File: src/rtl/uart_rx_cfg.sv
// uart_rx_cfg: configurable UART receiver with majority-vote bit sampling,
// optional parity, one or two checked stop bits, break handling and a
// single-entry VALID/READY output register with overrun indication.
module uart_rx_cfg #(
  parameter int CLKS_PER_BIT = 1250,
  parameter int DATA_BITS    = 8,
  parameter int PARITY       = 0,
  parameter int STOP_BITS    = 1
) (
  input  logic                 CLK,
  input  logic                 RESET,
  input  logic                 RX,
  output logic [DATA_BITS-1:0] DATA,
  output logic                 VALID,
  input  logic                 READY,
  output logic                 PARITY_ERR,
  output logic                 FRAME_ERR,
  output logic                 OVERRUN,
  output logic                 BUSY
);

  localparam int CNT_W = $clog2(CLKS_PER_BIT);
  localparam int HALF  = CLKS_PER_BIT / 2;

  localparam logic [CNT_W-1:0] CNT_LAST = CNT_W'(CLKS_PER_BIT - 1);
  localparam logic [CNT_W-1:0] SMP_PRE  = CNT_W'(HALF - 1);
  localparam logic [CNT_W-1:0] SMP_MID  = CNT_W'(HALF);
  localparam logic [CNT_W-1:0] SMP_POST = CNT_W'(HALF + 1);
  localparam logic [CNT_W-1:0] CNT_ONE  = CNT_W'(1);

  localparam logic [3:0] LAST_DATA = 4'(DATA_BITS - 1);
  localparam logic [3:0] LAST_STOP = 4'(STOP_BITS - 1);

  localparam logic [2:0] S_IDLE    = 3'd0;
  localparam logic [2:0] S_START   = 3'd1;
  localparam logic [2:0] S_DATA    = 3'd2;
  localparam logic [2:0] S_PAR     = 3'd3;
  localparam logic [2:0] S_STOP    = 3'd4;
  localparam logic [2:0] S_WAIT_HI = 3'd5;

  // Synchronizer and edge history
  logic rx_meta_q, rxs_q, rxs_prev_q;

  // Receive datapath state
  logic [2:0]           state_q, state_d;
  logic [CNT_W-1:0]     cnt_q, cnt_d;
  logic [3:0]           bit_q, bit_d;
  logic [1:0]           samp_q, samp_d;
  logic [DATA_BITS-1:0] shift_q, shift_d;
  logic                 perr_q, perr_d;
  logic                 ferr_q, ferr_d;

  // Output register
  logic [DATA_BITS-1:0] data_q, data_d;
  logic                 valid_q, valid_d;
  logic                 perr_out_q, perr_out_d;
  logic                 ferr_out_q, ferr_out_d;
  logic                 overrun_q, overrun_d;

  logic maj;
  logic in_bit;
  logic decide;
  logic boundary;
  logic deliver;
  logic par_xor;

  // Two-flop synchronizer plus one history flop for start-edge detection
  always_ff @(posedge CLK) begin
    if (RESET) begin
      rx_meta_q  <= 1'b1;
      rxs_q      <= 1'b1;
      rxs_prev_q <= 1'b1;
    end else begin
      rx_meta_q  <= RX;
      rxs_q      <= rx_meta_q;
      rxs_prev_q <= rxs_q;
    end
  end

  // Receive FSM: bit timing, majority sampling, shifting and error capture
  always_comb begin
    state_d = state_q;
    cnt_d   = cnt_q;
    bit_d   = bit_q;
    samp_d  = samp_q;
    shift_d = shift_q;
    perr_d  = perr_q;
    ferr_d  = ferr_q;
    deliver = 1'b0;

    // The third vote is the live synchronized sample at offset HALF+1.
    maj      = (samp_q[0] & samp_q[1]) | (samp_q[0] & rxs_q) | (samp_q[1] & rxs_q);
    in_bit   = (state_q == S_START) || (state_q == S_DATA) ||
               (state_q == S_PAR)   || (state_q == S_STOP);
    decide   = in_bit && (cnt_q == SMP_POST);
    boundary = in_bit && (cnt_q == CNT_LAST);
    par_xor  = (^shift_q) ^ maj;

    if (in_bit) begin
      cnt_d = (cnt_q == CNT_LAST) ? '0 : cnt_q + CNT_ONE;
      if (cnt_q == SMP_PRE) samp_d[0] = rxs_q;
      if (cnt_q == SMP_MID) samp_d[1] = rxs_q;
    end

    case (state_q)
      S_IDLE: begin
        cnt_d = '0;
        bit_d = '0;
        if (rxs_prev_q && !rxs_q) begin
          // The edge-detect cycle is offset 0 of the start bit.
          state_d = S_START;
          cnt_d   = CNT_ONE;
          perr_d  = 1'b0;
          ferr_d  = 1'b0;
        end
      end
      S_START: begin
        if (decide && maj) begin
          state_d = S_IDLE;
          cnt_d   = '0;
        end else if (boundary) begin
          state_d = S_DATA;
        end
      end
      S_DATA: begin
        if (decide) shift_d = {maj, shift_q[DATA_BITS-1:1]};
        if (boundary) begin
          if (bit_q == LAST_DATA) begin
            bit_d   = '0;
            state_d = (PARITY != 0) ? S_PAR : S_STOP;
          end else begin
            bit_d = bit_q + 4'd1;
          end
        end
      end
      S_PAR: begin
        if (decide) perr_d = (PARITY == 1) ? ~par_xor : par_xor;
        if (boundary) state_d = S_STOP;
      end
      S_STOP: begin
        if (decide) begin
          if (!maj) ferr_d = 1'b1;
          if (bit_q == LAST_STOP) begin
            // Deliver on the last stop-bit decision instead of waiting
            // out the stop bit, so a back-to-back start edge is not missed.
            deliver = 1'b1;
            state_d = maj ? S_IDLE : S_WAIT_HI;
            cnt_d   = '0;
            bit_d   = '0;
          end
        end else if (boundary) begin
          bit_d = bit_q + 4'd1;
        end
      end
      S_WAIT_HI: begin
        cnt_d = '0;
        if (rxs_q) state_d = S_IDLE;
      end
      default: begin
        state_d = S_IDLE;
        cnt_d   = '0;
        bit_d   = '0;
      end
    endcase
  end

  // Single-entry output register with overrun detection
  always_comb begin
    data_d     = data_q;
    valid_d    = valid_q;
    perr_out_d = perr_out_q;
    ferr_out_d = ferr_out_q;
    overrun_d  = 1'b0;
    if (deliver) begin
      if (!valid_q || READY) begin
        data_d     = shift_q;
        perr_out_d = perr_q;
        ferr_out_d = ferr_q | ~maj;
        valid_d    = 1'b1;
      end else begin
        overrun_d = 1'b1;
      end
    end else if (valid_q && READY) begin
      valid_d = 1'b0;
    end
  end

  // State and output registers
  always_ff @(posedge CLK) begin
    if (RESET) begin
      state_q    <= S_IDLE;
      cnt_q      <= '0;
      bit_q      <= '0;
      samp_q     <= '0;
      shift_q    <= '0;
      perr_q     <= 1'b0;
      ferr_q     <= 1'b0;
      data_q     <= '0;
      valid_q    <= 1'b0;
      perr_out_q <= 1'b0;
      ferr_out_q <= 1'b0;
      overrun_q  <= 1'b0;
    end else begin
      state_q    <= state_d;
      cnt_q      <= cnt_d;
      bit_q      <= bit_d;
      samp_q     <= samp_d;
      shift_q    <= shift_d;
      perr_q     <= perr_d;
      ferr_q     <= ferr_d;
      data_q     <= data_d;
      valid_q    <= valid_d;
      perr_out_q <= perr_out_d;
      ferr_out_q <= ferr_out_d;
      overrun_q  <= overrun_d;
    end
  end

  assign DATA       = data_q;
  assign VALID      = valid_q;
  assign PARITY_ERR = perr_out_q;
  assign FRAME_ERR  = ferr_out_q;
  assign OVERRUN    = overrun_q;
  assign BUSY       = (state_q != S_IDLE);

endmodule

File: config.mk
export PLATFORM = asap7
export DESIGN_NAME = uart_rx_cfg
export DESIGN_NICKNAME = d
export VERILOG_FILES = /design/src/rtl/uart_rx_cfg.sv
export SDC_FILE = /design/constraint.sdc
export NUM_CORES = 1
export LEC_CHECK = 0
export BUFFER_PORTS_ARGS = -buffer_cell BUFx2_ASAP7_75t_R
export CAP_MARGIN = 20
export CORE_ASPECT_RATIO = 1.4
export CORE_MARGIN = 1
export CORE_UTILIZATION = 48
export CORNER = BC
export DETAILED_ROUTE_END_ITERATION = 12
export GPL_TIMING_DRIVEN = 0
export PLACE_DENSITY_LB_ADDON = 0.3
export SLEW_MARGIN = 20
export SYNTH_ARGS = -nofsm -noshare
export SYNTH_HDL_FRONTEND = slang
export SYNTH_SLANG_ARGS = --single-unit
File: constraint.sdc
# times in ps, capacitances in fF
create_clock -name CLK -period 280 [get_ports CLK]
set_clock_uncertainty 15 [all_clocks]
set_input_delay 0 -clock CLK [delete_from_list [all_inputs] [get_ports CLK]]
set_output_delay 0 -clock CLK [all_outputs]
set_load 1 [all_outputs]
==> out/metrics.csv, run 1 <==
stage,metric,value,unit
outcome,outcome,"complete, no violations",
yosys,syn_inst,278,
grt,grt_pass1_wl,1050,µm
min_path,whs_endpoint,OVERRUN,
critical_path,cp_top_family,simple AND/OR/NAND/NOR gates,
cts,post_cts_resized,0,
finish,nNetsFinal,318,
placed_design,place_area,39.2,µm²
yosys,syn-num-nets,282,
sta,slew_headroom,82.1,%
cts,cts_root_buf,BUFx2,
sta,finalHoldViolations,0,
finish,synthToLayoutAreaGrowth,13.7,%
yosys,ys.warnings.count,1,
critical_path,reg2reg_depth,7,
route,viasPerCell,6.39,
critical_path,regToRegStartpoint,cnt_q[4],
placed_design,dp_slack,7.58,ps
power_and_ir_drop,p_per_area,17400,nW/µm²
sta,layout_setup_ws,7.19,ps
cts,ctsHtreeMaxLevel,2,
critical_path,crit_top_cell,OR3x1,
yosys,async_flop_share,0,%
grt,grt_max_degree,14,
cts,clock_path_buffers,2,
placed_design,gp_congestion,0.529,
yosys,synth.largest_area_cell,DFFHQNx1,
grt,overflow,0,
yosys,ys_types,33,
critical_path,path_buf_inv,1,
placed_design,hpwl,464,µm
route,num_vias,2487,
critical_path,max_stage_delay,56,ps
yosys,synth_flop_cell,DFFHQNx1,
sta,min_period,273,ps
critical_path,slowest_stage,DFFHQNx1,
die,fp.dieH,12.2,µm
critical_path,critPathRequiredTime,306,ps
min_path,min_delay_path_depth,6,
yosys,syn_area_per_cell,0.129,µm²
finish,n_antenna_cell,0,
critical_path,worstPathMaxFanout,9,
min_path,hold_start,READY,
cts,path_clk_slew,31,ps
critical_path,reg2reg_to,FRAME_ERR,
grt,track_usage,7.07,%
yosys,syn-cell-area,35.8,µm²
die,ios,17,
cts,clk_latency,42,ps
sta,setup_viol,0,
finish,layoutNonFillerInstCount,389,
route,wl_per_cell,1.61,µm
sta,post-route-period-util,97.4,%
placed_design,io_buffers,16,
critical_path,r2r_slack,7,ps
sta,fmax,3670,MHz
critical_path,path_cells,"OR3x1, OR5x2, OR2x6, OR4x1, BUFx6f, OR3x1, OA211x2",
yosys,yosysSeqAreaShare,36.6,%
placed_design,place_inst,368,
yosys,netlist.area_leader.share,36.6,%
power_and_ir_drop,p_leak,0.0265,µW
die,die_x,9.30,µm
sta,worst_slew_pin_slew,57.3,ps
sta,slew_viol_final,0,
critical_path,crit_path_start,cnt_q[4],
route,routed_wl,627,µm
die,rows,37,
finish,finalInstanceArea,40.7,µm²
route,postRouteAntennaNets,0,
die,die_area,114,µm²
run,drv_cap,0,
critical_path,arrival,299,ps
cts,numCtsBuffers,5,
die,core,72.3,µm²
route,drcViolationCount,0,
sta,rsz0062_at_grt,false,
min_path,hold_class,in2reg,
grt,grt_pass1_vias,2358,
sta,tns,0,ps
cts,cts_tree,built,
critical_path,start_kind,flop,
cts,cts_sinks,45,
finish,drive_gt1_share,37.1,%
route,drtIter0Drc,38,
die,start_util,49.6,%
critical_path,end_kind,flop,
route,firstDrtPassIters,4,
critical_path,critPathKind,reg2reg,
yosys,synth_top_cells_by_area,"DFFHQNx1 (37%), NAND2x1 (9.0%), OA211x2 (7.2%), XNOR2x2 (5.8%), OR3x1 (4.4%)",
yosys,ys_seq_elements,45,
power_and_ir_drop,ir_drop,4.16,mV
## worst min-delay path, delay by kind of cell
kind                   cells  cell delay, ps
buffers and inverters      4              46
AND/OR/NAND/NOR            2              26
## state kept, by name, indices dropped and copies added, names as in the netlist
| signal | flops |
|---|---|
| DATA | 8 |
| FRAME_ERR | 1 |
| OVERRUN | 1 |
| PARITY_ERR | 1 |
| VALID | 1 |
| bit_q | 4 |
| cnt_q | 11 |
| ferr_q | 1 |
| perr_q | 1 |
| rx_meta_q | 1 |
| rxs_prev_q | 1 |
| rxs_q | 1 |
| samp_q | 2 |
| shift_q | 8 |
| state_q | 3 |
## area by class of cell
| cell class | instances | area, µm² |
|---|---|---|
| multi-input combinational | 185 | 20.0 |
| inverter | 35 | 1.53 |
| clock buffer | 7 | 0.554 |
| clock inverter | 1 | 0.0729 |
| fill | 387 | 31.6 |
| tap | 74 | 2.16 |
| timing repair buffer | 29 | 2.11 |
| buffer | 13 | 1.17 |
| sequential | 45 | 13.1 |
## where the power goes
group | internal [µW] | switching [µW]
Combinational | 145 | 178
Clock | 39.5 | 80.9
Sequential | 259 | 8.52
## cell usage in the layout, fill, tap and decap left out, drive strengths merged, types with 2 or more instances in the layout
master	count
AND2	7
AND3	8
AND4	11
AND5	2
AO21	6
AO221	2
AO31	2
AOI21	7
BUF	49
DFFHQN	45
INV	36
NAND2	37
NOR2	6
OA21	9
OA211	22
OA31	2
OAI21	8
OAI22	2
OR2	8
OR3	18
OR4	5
OR5	3
XNOR2	13
## logic make-up after synthesis
family / count (synthesis) / synth area share (%)
buffers and inverters: 48 / 7.53
adder cells (fa/ha/maj): 1 / 0.366
AND/OR/NAND/NOR: 107 / 27.9
AO/OA/AOI/OAI: 63 / 21.4
flip-flops: 45 / 36.6
XOR/XNOR: 14 / 6.27
## routing by layer
metal / share of wire (%) / wire length (µm) / track usage (%) / vias up
M1: - / - / - / 1032
M2: 38 / 240 / 14.2 / 1359
M3: 55 / 343 / 16.3 / 87
M4: 5.1 / 32 / 1.68 / 9
M5: 1.6 / 10 / 1.69 / 0
M6: 0 / 0 / 0 / 0
M7: 0 / 0 / 0 / -
## worst max-delay path by stage
stage | endpoint | slack (ps) | cells after the start
floorplan | FRAME_ERR | 19 | 7
global placement | FRAME_ERR | 8 | 7
detailed placement | FRAME_ERR | 8 | 7
CTS | FRAME_ERR | 10 | 7
global route | FRAME_ERR | 1 | 7
finish | FRAME_ERR | 7 | 7
## per-stage QoR
step                      power (µW)  hold slack (ps)  util (%)
after floorplan                  561            -10.4         -
final                            711             2.49      56.4
after global routing             730             2.67      56.4
after CTS                        711            0.899      56.4
after global placement           594             1.00      54.2
after detailed placement         594             1.15      54.2
## synth_stat cells, types with 5 or more instances
master and number:
OR3x1 18, OR4x1 5, INVx1 35, OA211x2 22, OR2x2 7, AND3x1 8, AO21x1 6, XNOR2x2 13
NAND2x1 37, BUFx2 10, AND2x2 7, AOI21x1 7, AND4x1 11, OAI21x1 8, NOR2x1 6, OA21x2 9
DFFHQNx1 45
## what timing repair did
action / CTS / global route
endpoints found under the hold margin: 24 / 0
hold buffers: 13 / 0
setup buffers: 0 / 0
Note: power is estimated with default switching activity, not from simulation.
==> run 2, diff against run 1 <==
- CAP_MARGIN: 20 -> 25
- RECOVER_POWER: unset -> 50
- clock period: 280 -> 330 ps (I/O delays scaled with it)
==> run 2 against run 1 <==
  * Count of clock-buffer cells in the layout unchanged
  * Global-route usage unchanged
  * Worst hold slack about the same
  * Power down 16%
  * Combinational power is 16% lower
  * Die area is the same
  * Sequential power is 15% lower
  * Via count grew 0.16%
  * Critical path type unchanged
  * Highest routed layer unchanged
==> out/metrics.csv, run 2 (synthesized netlist as in run 1, its figures left out) <==
stage,metric,value,unit
route,drcViolationCount,0,
route,routed_wl,628,µm
sta,slew_headroom,82.1,%
power_and_ir_drop,switching_power,226,µW
route,m4_length,32,µm
cts,clock_path_buffers,2,
power_and_ir_drop,p_total,600,µW
die,ios,17,
sta,worst_slew_pin_slew,57.3,ps
min_path,whs_endpoint,OVERRUN,
run,drv_cap,0,
cts,clk_latency,42,ps
grt,grt_pass1_wl,1050,µm
power_and_ir_drop,seq_power_share,37.8,%
sta,layout_setup_ws,50.0,ps
route,drtIter0Drc,47,
cts,path_clk_slew,31,ps
route,num_vias,2491,
finish,largest_reg_flops,11,
grt,track_usage,7.07,%
cts,post_cts_resized,0,
sta,tns,0,ps
cts,numCtsBuffers,5,
min_path,hold_start,READY,
route,wl_m3,342,µm
sta,post-route-period-util,84.8,%
power_and_ir_drop,internal_power,373,µW
grt,grt.busiest_layer,M3,
critical_path,end_kind,flop,
finish,drive_gt1_share,36.8,%
power_and_ir_drop,ir_drop,3.35,mV
finish,synthToLayoutAreaGrowth,13.3,%
critical_path,regToRegStartpoint,cnt_q[4],
sta,min_period,280,ps
critical_path,reg2reg_depth,8,
grt,grt_max_degree,14,
route,viasPerCell,6.40,
finish,layout_commonest_cell,BUFx2,
die,core,72.3,µm²
route,drt-m2-wl,243,µm
finish,utilization,56.2,%
die,die_area,114,µm²
die,start_util,49.6,%
grt,use_m3,16.3,%
power_and_ir_drop,p_sw_share,37.7,%
sta,rsz0062_at_grt,false,
critical_path,start_kind,flop,
finish,nNetsFinal,318,
power_and_ir_drop,clock_power_share,17.1,%
route,wl_per_cell,1.61,µm
die,rows,37,
grt,m4_usage,1.68,%
sta,slew_viol_final,0,
placed_design,dp_slack,57.6,ps
cts,cts_tree,built,
cts,ctsHtreeMaxLevel,2,
cts,cts_root_buf,BUFx2,
critical_path,arrival,306,ps
power_and_ir_drop,p_leak,0.0262,µW
route,firstDrtPassIters,4,
placed_design,hpwl,464,µm
finish,layout_common_cells,"BUFx2 (46), DFFHQNx1 (45), NAND2x1 (37)",
cts,cts_sinks,45,
placed_design,io_buffers,16,
die,fp.dieH,12.2,µm
critical_path,reg2reg_to,state_q[0],
critical_path,worstPathMaxFanout,7,
sta,fmax,3570,MHz
critical_path,critPathKind,reg2reg,
min_path,hold_class,in2reg,
critical_path,r2r_slack,50,ps
min_path,min_delay_path_depth,6,
grt,use_m2,14.2,%
sta,finalHoldViolations,0,
outcome,outcome,"complete, no violations",
finish,regMostFlops,cnt_q,
route,postRouteAntennaNets,0,
placed_design,gp_congestion,0.529,
critical_path,critPathRequiredTime,356,ps
finish,n_antenna_cell,0,
power_and_ir_drop,p_per_area,14800,nW/µm²
sta,setup_viol,0,
power_and_ir_drop,combPwrFrac,45.1,%
grt,grt_pass1_vias,2358,
grt,overflow,0,
die,die_x,9.30,µm
[run 2: per-layer routing]
layer | up-vias | share of wire, %
M7 | - | 0
M2 | 1365 | 39
M4 | 9 | 5.1
M5 | 0 | 1.6
M1 | 1032 | -
M3 | 85 | 54
M6 | 0 | 0
[run 2: area by class of cell]
type | count | area [µm²]
fillers | 389 | 31.7
clock buffers | 7 | 0.554
multi-input cells | 185 | 19.9
well taps | 74 | 2.16
inverters | 35 | 1.53
plain buffers | 13 | 1.09
repair buffers | 29 | 2.11
flip-flops and latches | 45 | 13.1
clock inverters | 1 | 0.0729
[run 2: worst max-delay path, stage by stage, from the launching register on]
cell and delay, ps:
DFFHQNx1 56, OR3x1 32, OR5x1 49, OA21x2 22
BUFx2 22, AO221x1 28, BUFx6f 15, OR2x2 17
OA211x2 21
[run 2: timing repair]
item                      CTS  global route
hold buffers               13             0
hold endpoints to repair   24             0
setup buffers               0             0
[run 2: power groups by stage]
stage | Clock, µW | Combinational [µW] | Sequential [µW]
2_1_floorplan | 0 | 242 | 234
3_3_place_gp | 0 | 269 | 235
3_5_place_dp | 0 | 269 | 235
4_1_cts | 103 | 273 | 227
5_1_grt | 108 | 280 | 228
6_report | 102 | 271 | 227
[run 2: stage by stage]
| step | area (µm²) | std cells | hold WS (ps) |
|---|---|---|---|
| final | 40.6 | 389 | 2.48 |
| after detailed placement | 39.2 | 368 | 1.15 |
| after global placement | 39.2 | 368 | 1.00 |
| after floorplan | 35.8 | 278 | -10.4 |
| after CTS | 40.7 | 389 | 0.899 |
| after global routing | 40.6 | 389 | 2.67 |
[run 2: worst max-delay path by stage]
stage                   from          to  depth (start not counted)  slack, ps
floorplan           cnt_q[4]   FRAME_ERR                          7         69
global placement    cnt_q[4]   FRAME_ERR                          7         58
detailed placement  cnt_q[4]   FRAME_ERR                          7         58
CTS                 cnt_q[4]   FRAME_ERR                          7         60
global route        cnt_q[4]   FRAME_ERR                          7         44
finish              cnt_q[4]  state_q[0]                          8         50
==> run 3, diff against run 2 <==
- clock period: 330 -> 230 ps (I/O delays scaled with it)
==> run 3 against run 2 <==
  * The flow now finishes with violations (setup timing)
  * Critical path depth stayed put
  * Highest routed layer unchanged
  * Largest cell class unchanged
  * Global-route usage grew 0.16 points
  * Flip-flop and latch count stayed put
  * Power increased by 55%
==> out/metrics.csv, run 3 (synthesized netlist as in run 1, its figures left out) <==
stage,metric,value,unit
cts,cts_sinks,45,
power_and_ir_drop,clock_power_share,18.9,%
power_and_ir_drop,ir_drop,5.44,mV
finish,layout_common_cells,"DFFHQNx1 (44), BUFx2 (42), INVx1 (35), NAND2x1 (35), OA211x2 (22)",
cts,cts_root_buf,BUFx2,
power_and_ir_drop,p_per_area,21400,nW/µm²
finish,utilization,60.3,%
sta,rsz0062_at_grt,true,
critical_path,cp_top_family,simple AND/OR/NAND/NOR gates,
route,drt-m2-wl,228,µm
power_and_ir_drop,internal_power,592,µW
cts,path_clk_slew,31,ps
finish,n_fill_cell,398,
cts,clk_latency,42,ps
power_and_ir_drop,combPwrFrac,46.4,%
critical_path,reg2reg_to,state_q[2],
outcome,outcome,finished with violations,
min_path,whs_endpoint,rx_meta_q,
route,m4_length,43,µm
critical_path,path_buf_inv,2,
route,viasPerCell,6.24,
critical_path,reg2reg_depth,8,
critical_path,start_kind,flop,
critical_path,arrival,269,ps
power_and_ir_drop,p_sw_share,36.4,%
critical_path,regToRegStartpoint,cnt_q[4],
grt,grt_max_degree,15,
route,drcViolationCount,0,
min_path,hold_class,in2reg,
sta,slew_headroom,86.6,%
finish,finalInstanceArea,43.6,µm²
power_and_ir_drop,p_leak,0.0308,µW
route,wl_m3,383,µm
grt,grt_pass1_vias,2398,
critical_path,r2r_slack,-14,ps
critical_path,crit_path_start,cnt_q[4],
route,postRouteAntennaNets,0,
die,start_util,49.6,%
outcome,violations,setup timing,
run,drv_cap,0,
sta,setup_viol,17,
die,core,72.3,µm²
route,num_vias,2547,
min_path,min_delay_path_depth,6,
finish,n_antenna_cell,0,
route,top_layer,M5,
placed_design,place_area,39.2,µm²
sta,tns,-93.8,ps
min_path,hold_start,RX,
route,drtIter0Drc,38,
placed_design,place_inst,368,
cts,cts_tree,built,
sta,worst_slew_pin_slew,42.9,ps
grt,grt_pass1_wl,1070,µm
critical_path,crit_top_cell,BUFx6f,
finish,regMostFlops,cnt_q,
grt,overflow,0,
placed_design,io_buffers,16,
critical_path,max_stage_delay,47,ps
placed_design,hpwl,469,µm
cts,numCtsBuffers,5,
finish,layoutNonFillerInstCount,408,
sta,finalHoldViolations,0,
power_and_ir_drop,seq_power_share,34.7,%
critical_path,end_kind,flop,
critical_path,path_cells,"OR3x1, OR5x2, BUFx6f, OA21x2, AO221x1, BUFx6f, OR2x2, OA211x2",
sta,post-route-period-util,106,%
grt,track_usage,7.23,%
power_and_ir_drop,switching_power,339,µW
sta,layout_setup_ws,-13.6,ps
route,firstDrtPassIters,2,
finish,layout_commonest_cell,DFFHQNx1,
route,wl_per_cell,1.63,µm
die,die_x,9.30,µm
critical_path,slowest_stage,DFFHQNx2,
placed_design,gp_congestion,0.530,
die,die_area,114,µm²
cts,ctsHtreeMaxLevel,2,
critical_path,worstPathMaxFanout,5,
finish,largest_reg_flops,11,
critical_path,critPathRequiredTime,255,ps
finish,drive_gt1_share,43.1,%
route,routed_wl,667,µm
sta,fmax,4100,MHz
placed_design,dp_slack,-33.5,ps
finish,synthToLayoutAreaGrowth,21.6,%
die,rows,37,
finish,nNetsFinal,337,
critical_path,critPathKind,reg2reg,
sta,slew_viol_final,0,
cts,clock_path_buffers,2,
die,fp.dieH,12.2,µm
sta,min_period,244,ps
die,ios,17,
==> run 3: cell count changes in the layout (fill, tap and decap cells not counted), sizes merged <==
| cell | before | now |
|---|---|---|
| BUF | 49 | 68 |
==> run 3: cell type report <==
class	count	area [µm²]	share of cell area (%)
multi-input cells	185	20.6	47.3
flip-flops and latches	45	13.1	30.1
repair buffers	50	4.29	9.83
well taps	74	2.16	4.95
inverters	35	1.53	3.51
plain buffers	11	1.04	2.37
clock buffers	7	0.714	1.64
clock inverters	1	0.102	0.234
==> run 3: how the worst max path moves through the flow <==
stage                            end  depth (start not counted)
final                     state_q[2]                          8
after global routing      state_q[2]                          8
after global placement    state_q[2]                          8
after floorplan           state_q[0]                          8
after detailed placement     DATA[6]                          7
after CTS                  FRAME_ERR                          7
==> run 3: what timing repair did <==
action	4_1_cts	5_1_grt
resized for setup	9	10
hold buffers	13	1
endpoints found under the setup margin	29	28
pin swaps	16	17
hold endpoints to repair	28	1
cloned	1	1
setup buffers	11	7
==> run 3: power groups by stage <==
stage                     Combinational (µW)  Sequential (µW)  Clock [µW]
after floorplan                          347              336           0
final                                    432              323         176
after global routing                     446              324         186
after detailed placement                 387              337           0
after global placement                   386              337           0
after CTS                                410              323         178
==> run 3: per-stage QoR <==
stage / hold WS, ps / power (µW)
4_1_cts: 0.435 / 911
5_1_grt: 1.12 / 956
3_3_place_gp: 1.00 / 723
2_1_floorplan: -10.4 / 683
3_5_place_dp: 1.15 / 724
6_report: 2.25 / 931
==> run 3: worst min-delay path: stages <==
cell and delay (ps):
BUFx2 10, BUFx2 12, BUFx2 12, BUFx2 12, OR2x2 14, BUFx2 12
==> run 3: layer usage <==
| layer | global-route usage, % | vias up |
|---|---|---|
| M1 | - | 1068 |
| M2 | 13.7 | 1370 |
| M3 | 17.2 | 97 |
| M4 | 1.90 | 12 |
| M5 | 1.77 | 0 |
| M6 | 0 | 0 |
| M7 | 0 | - |
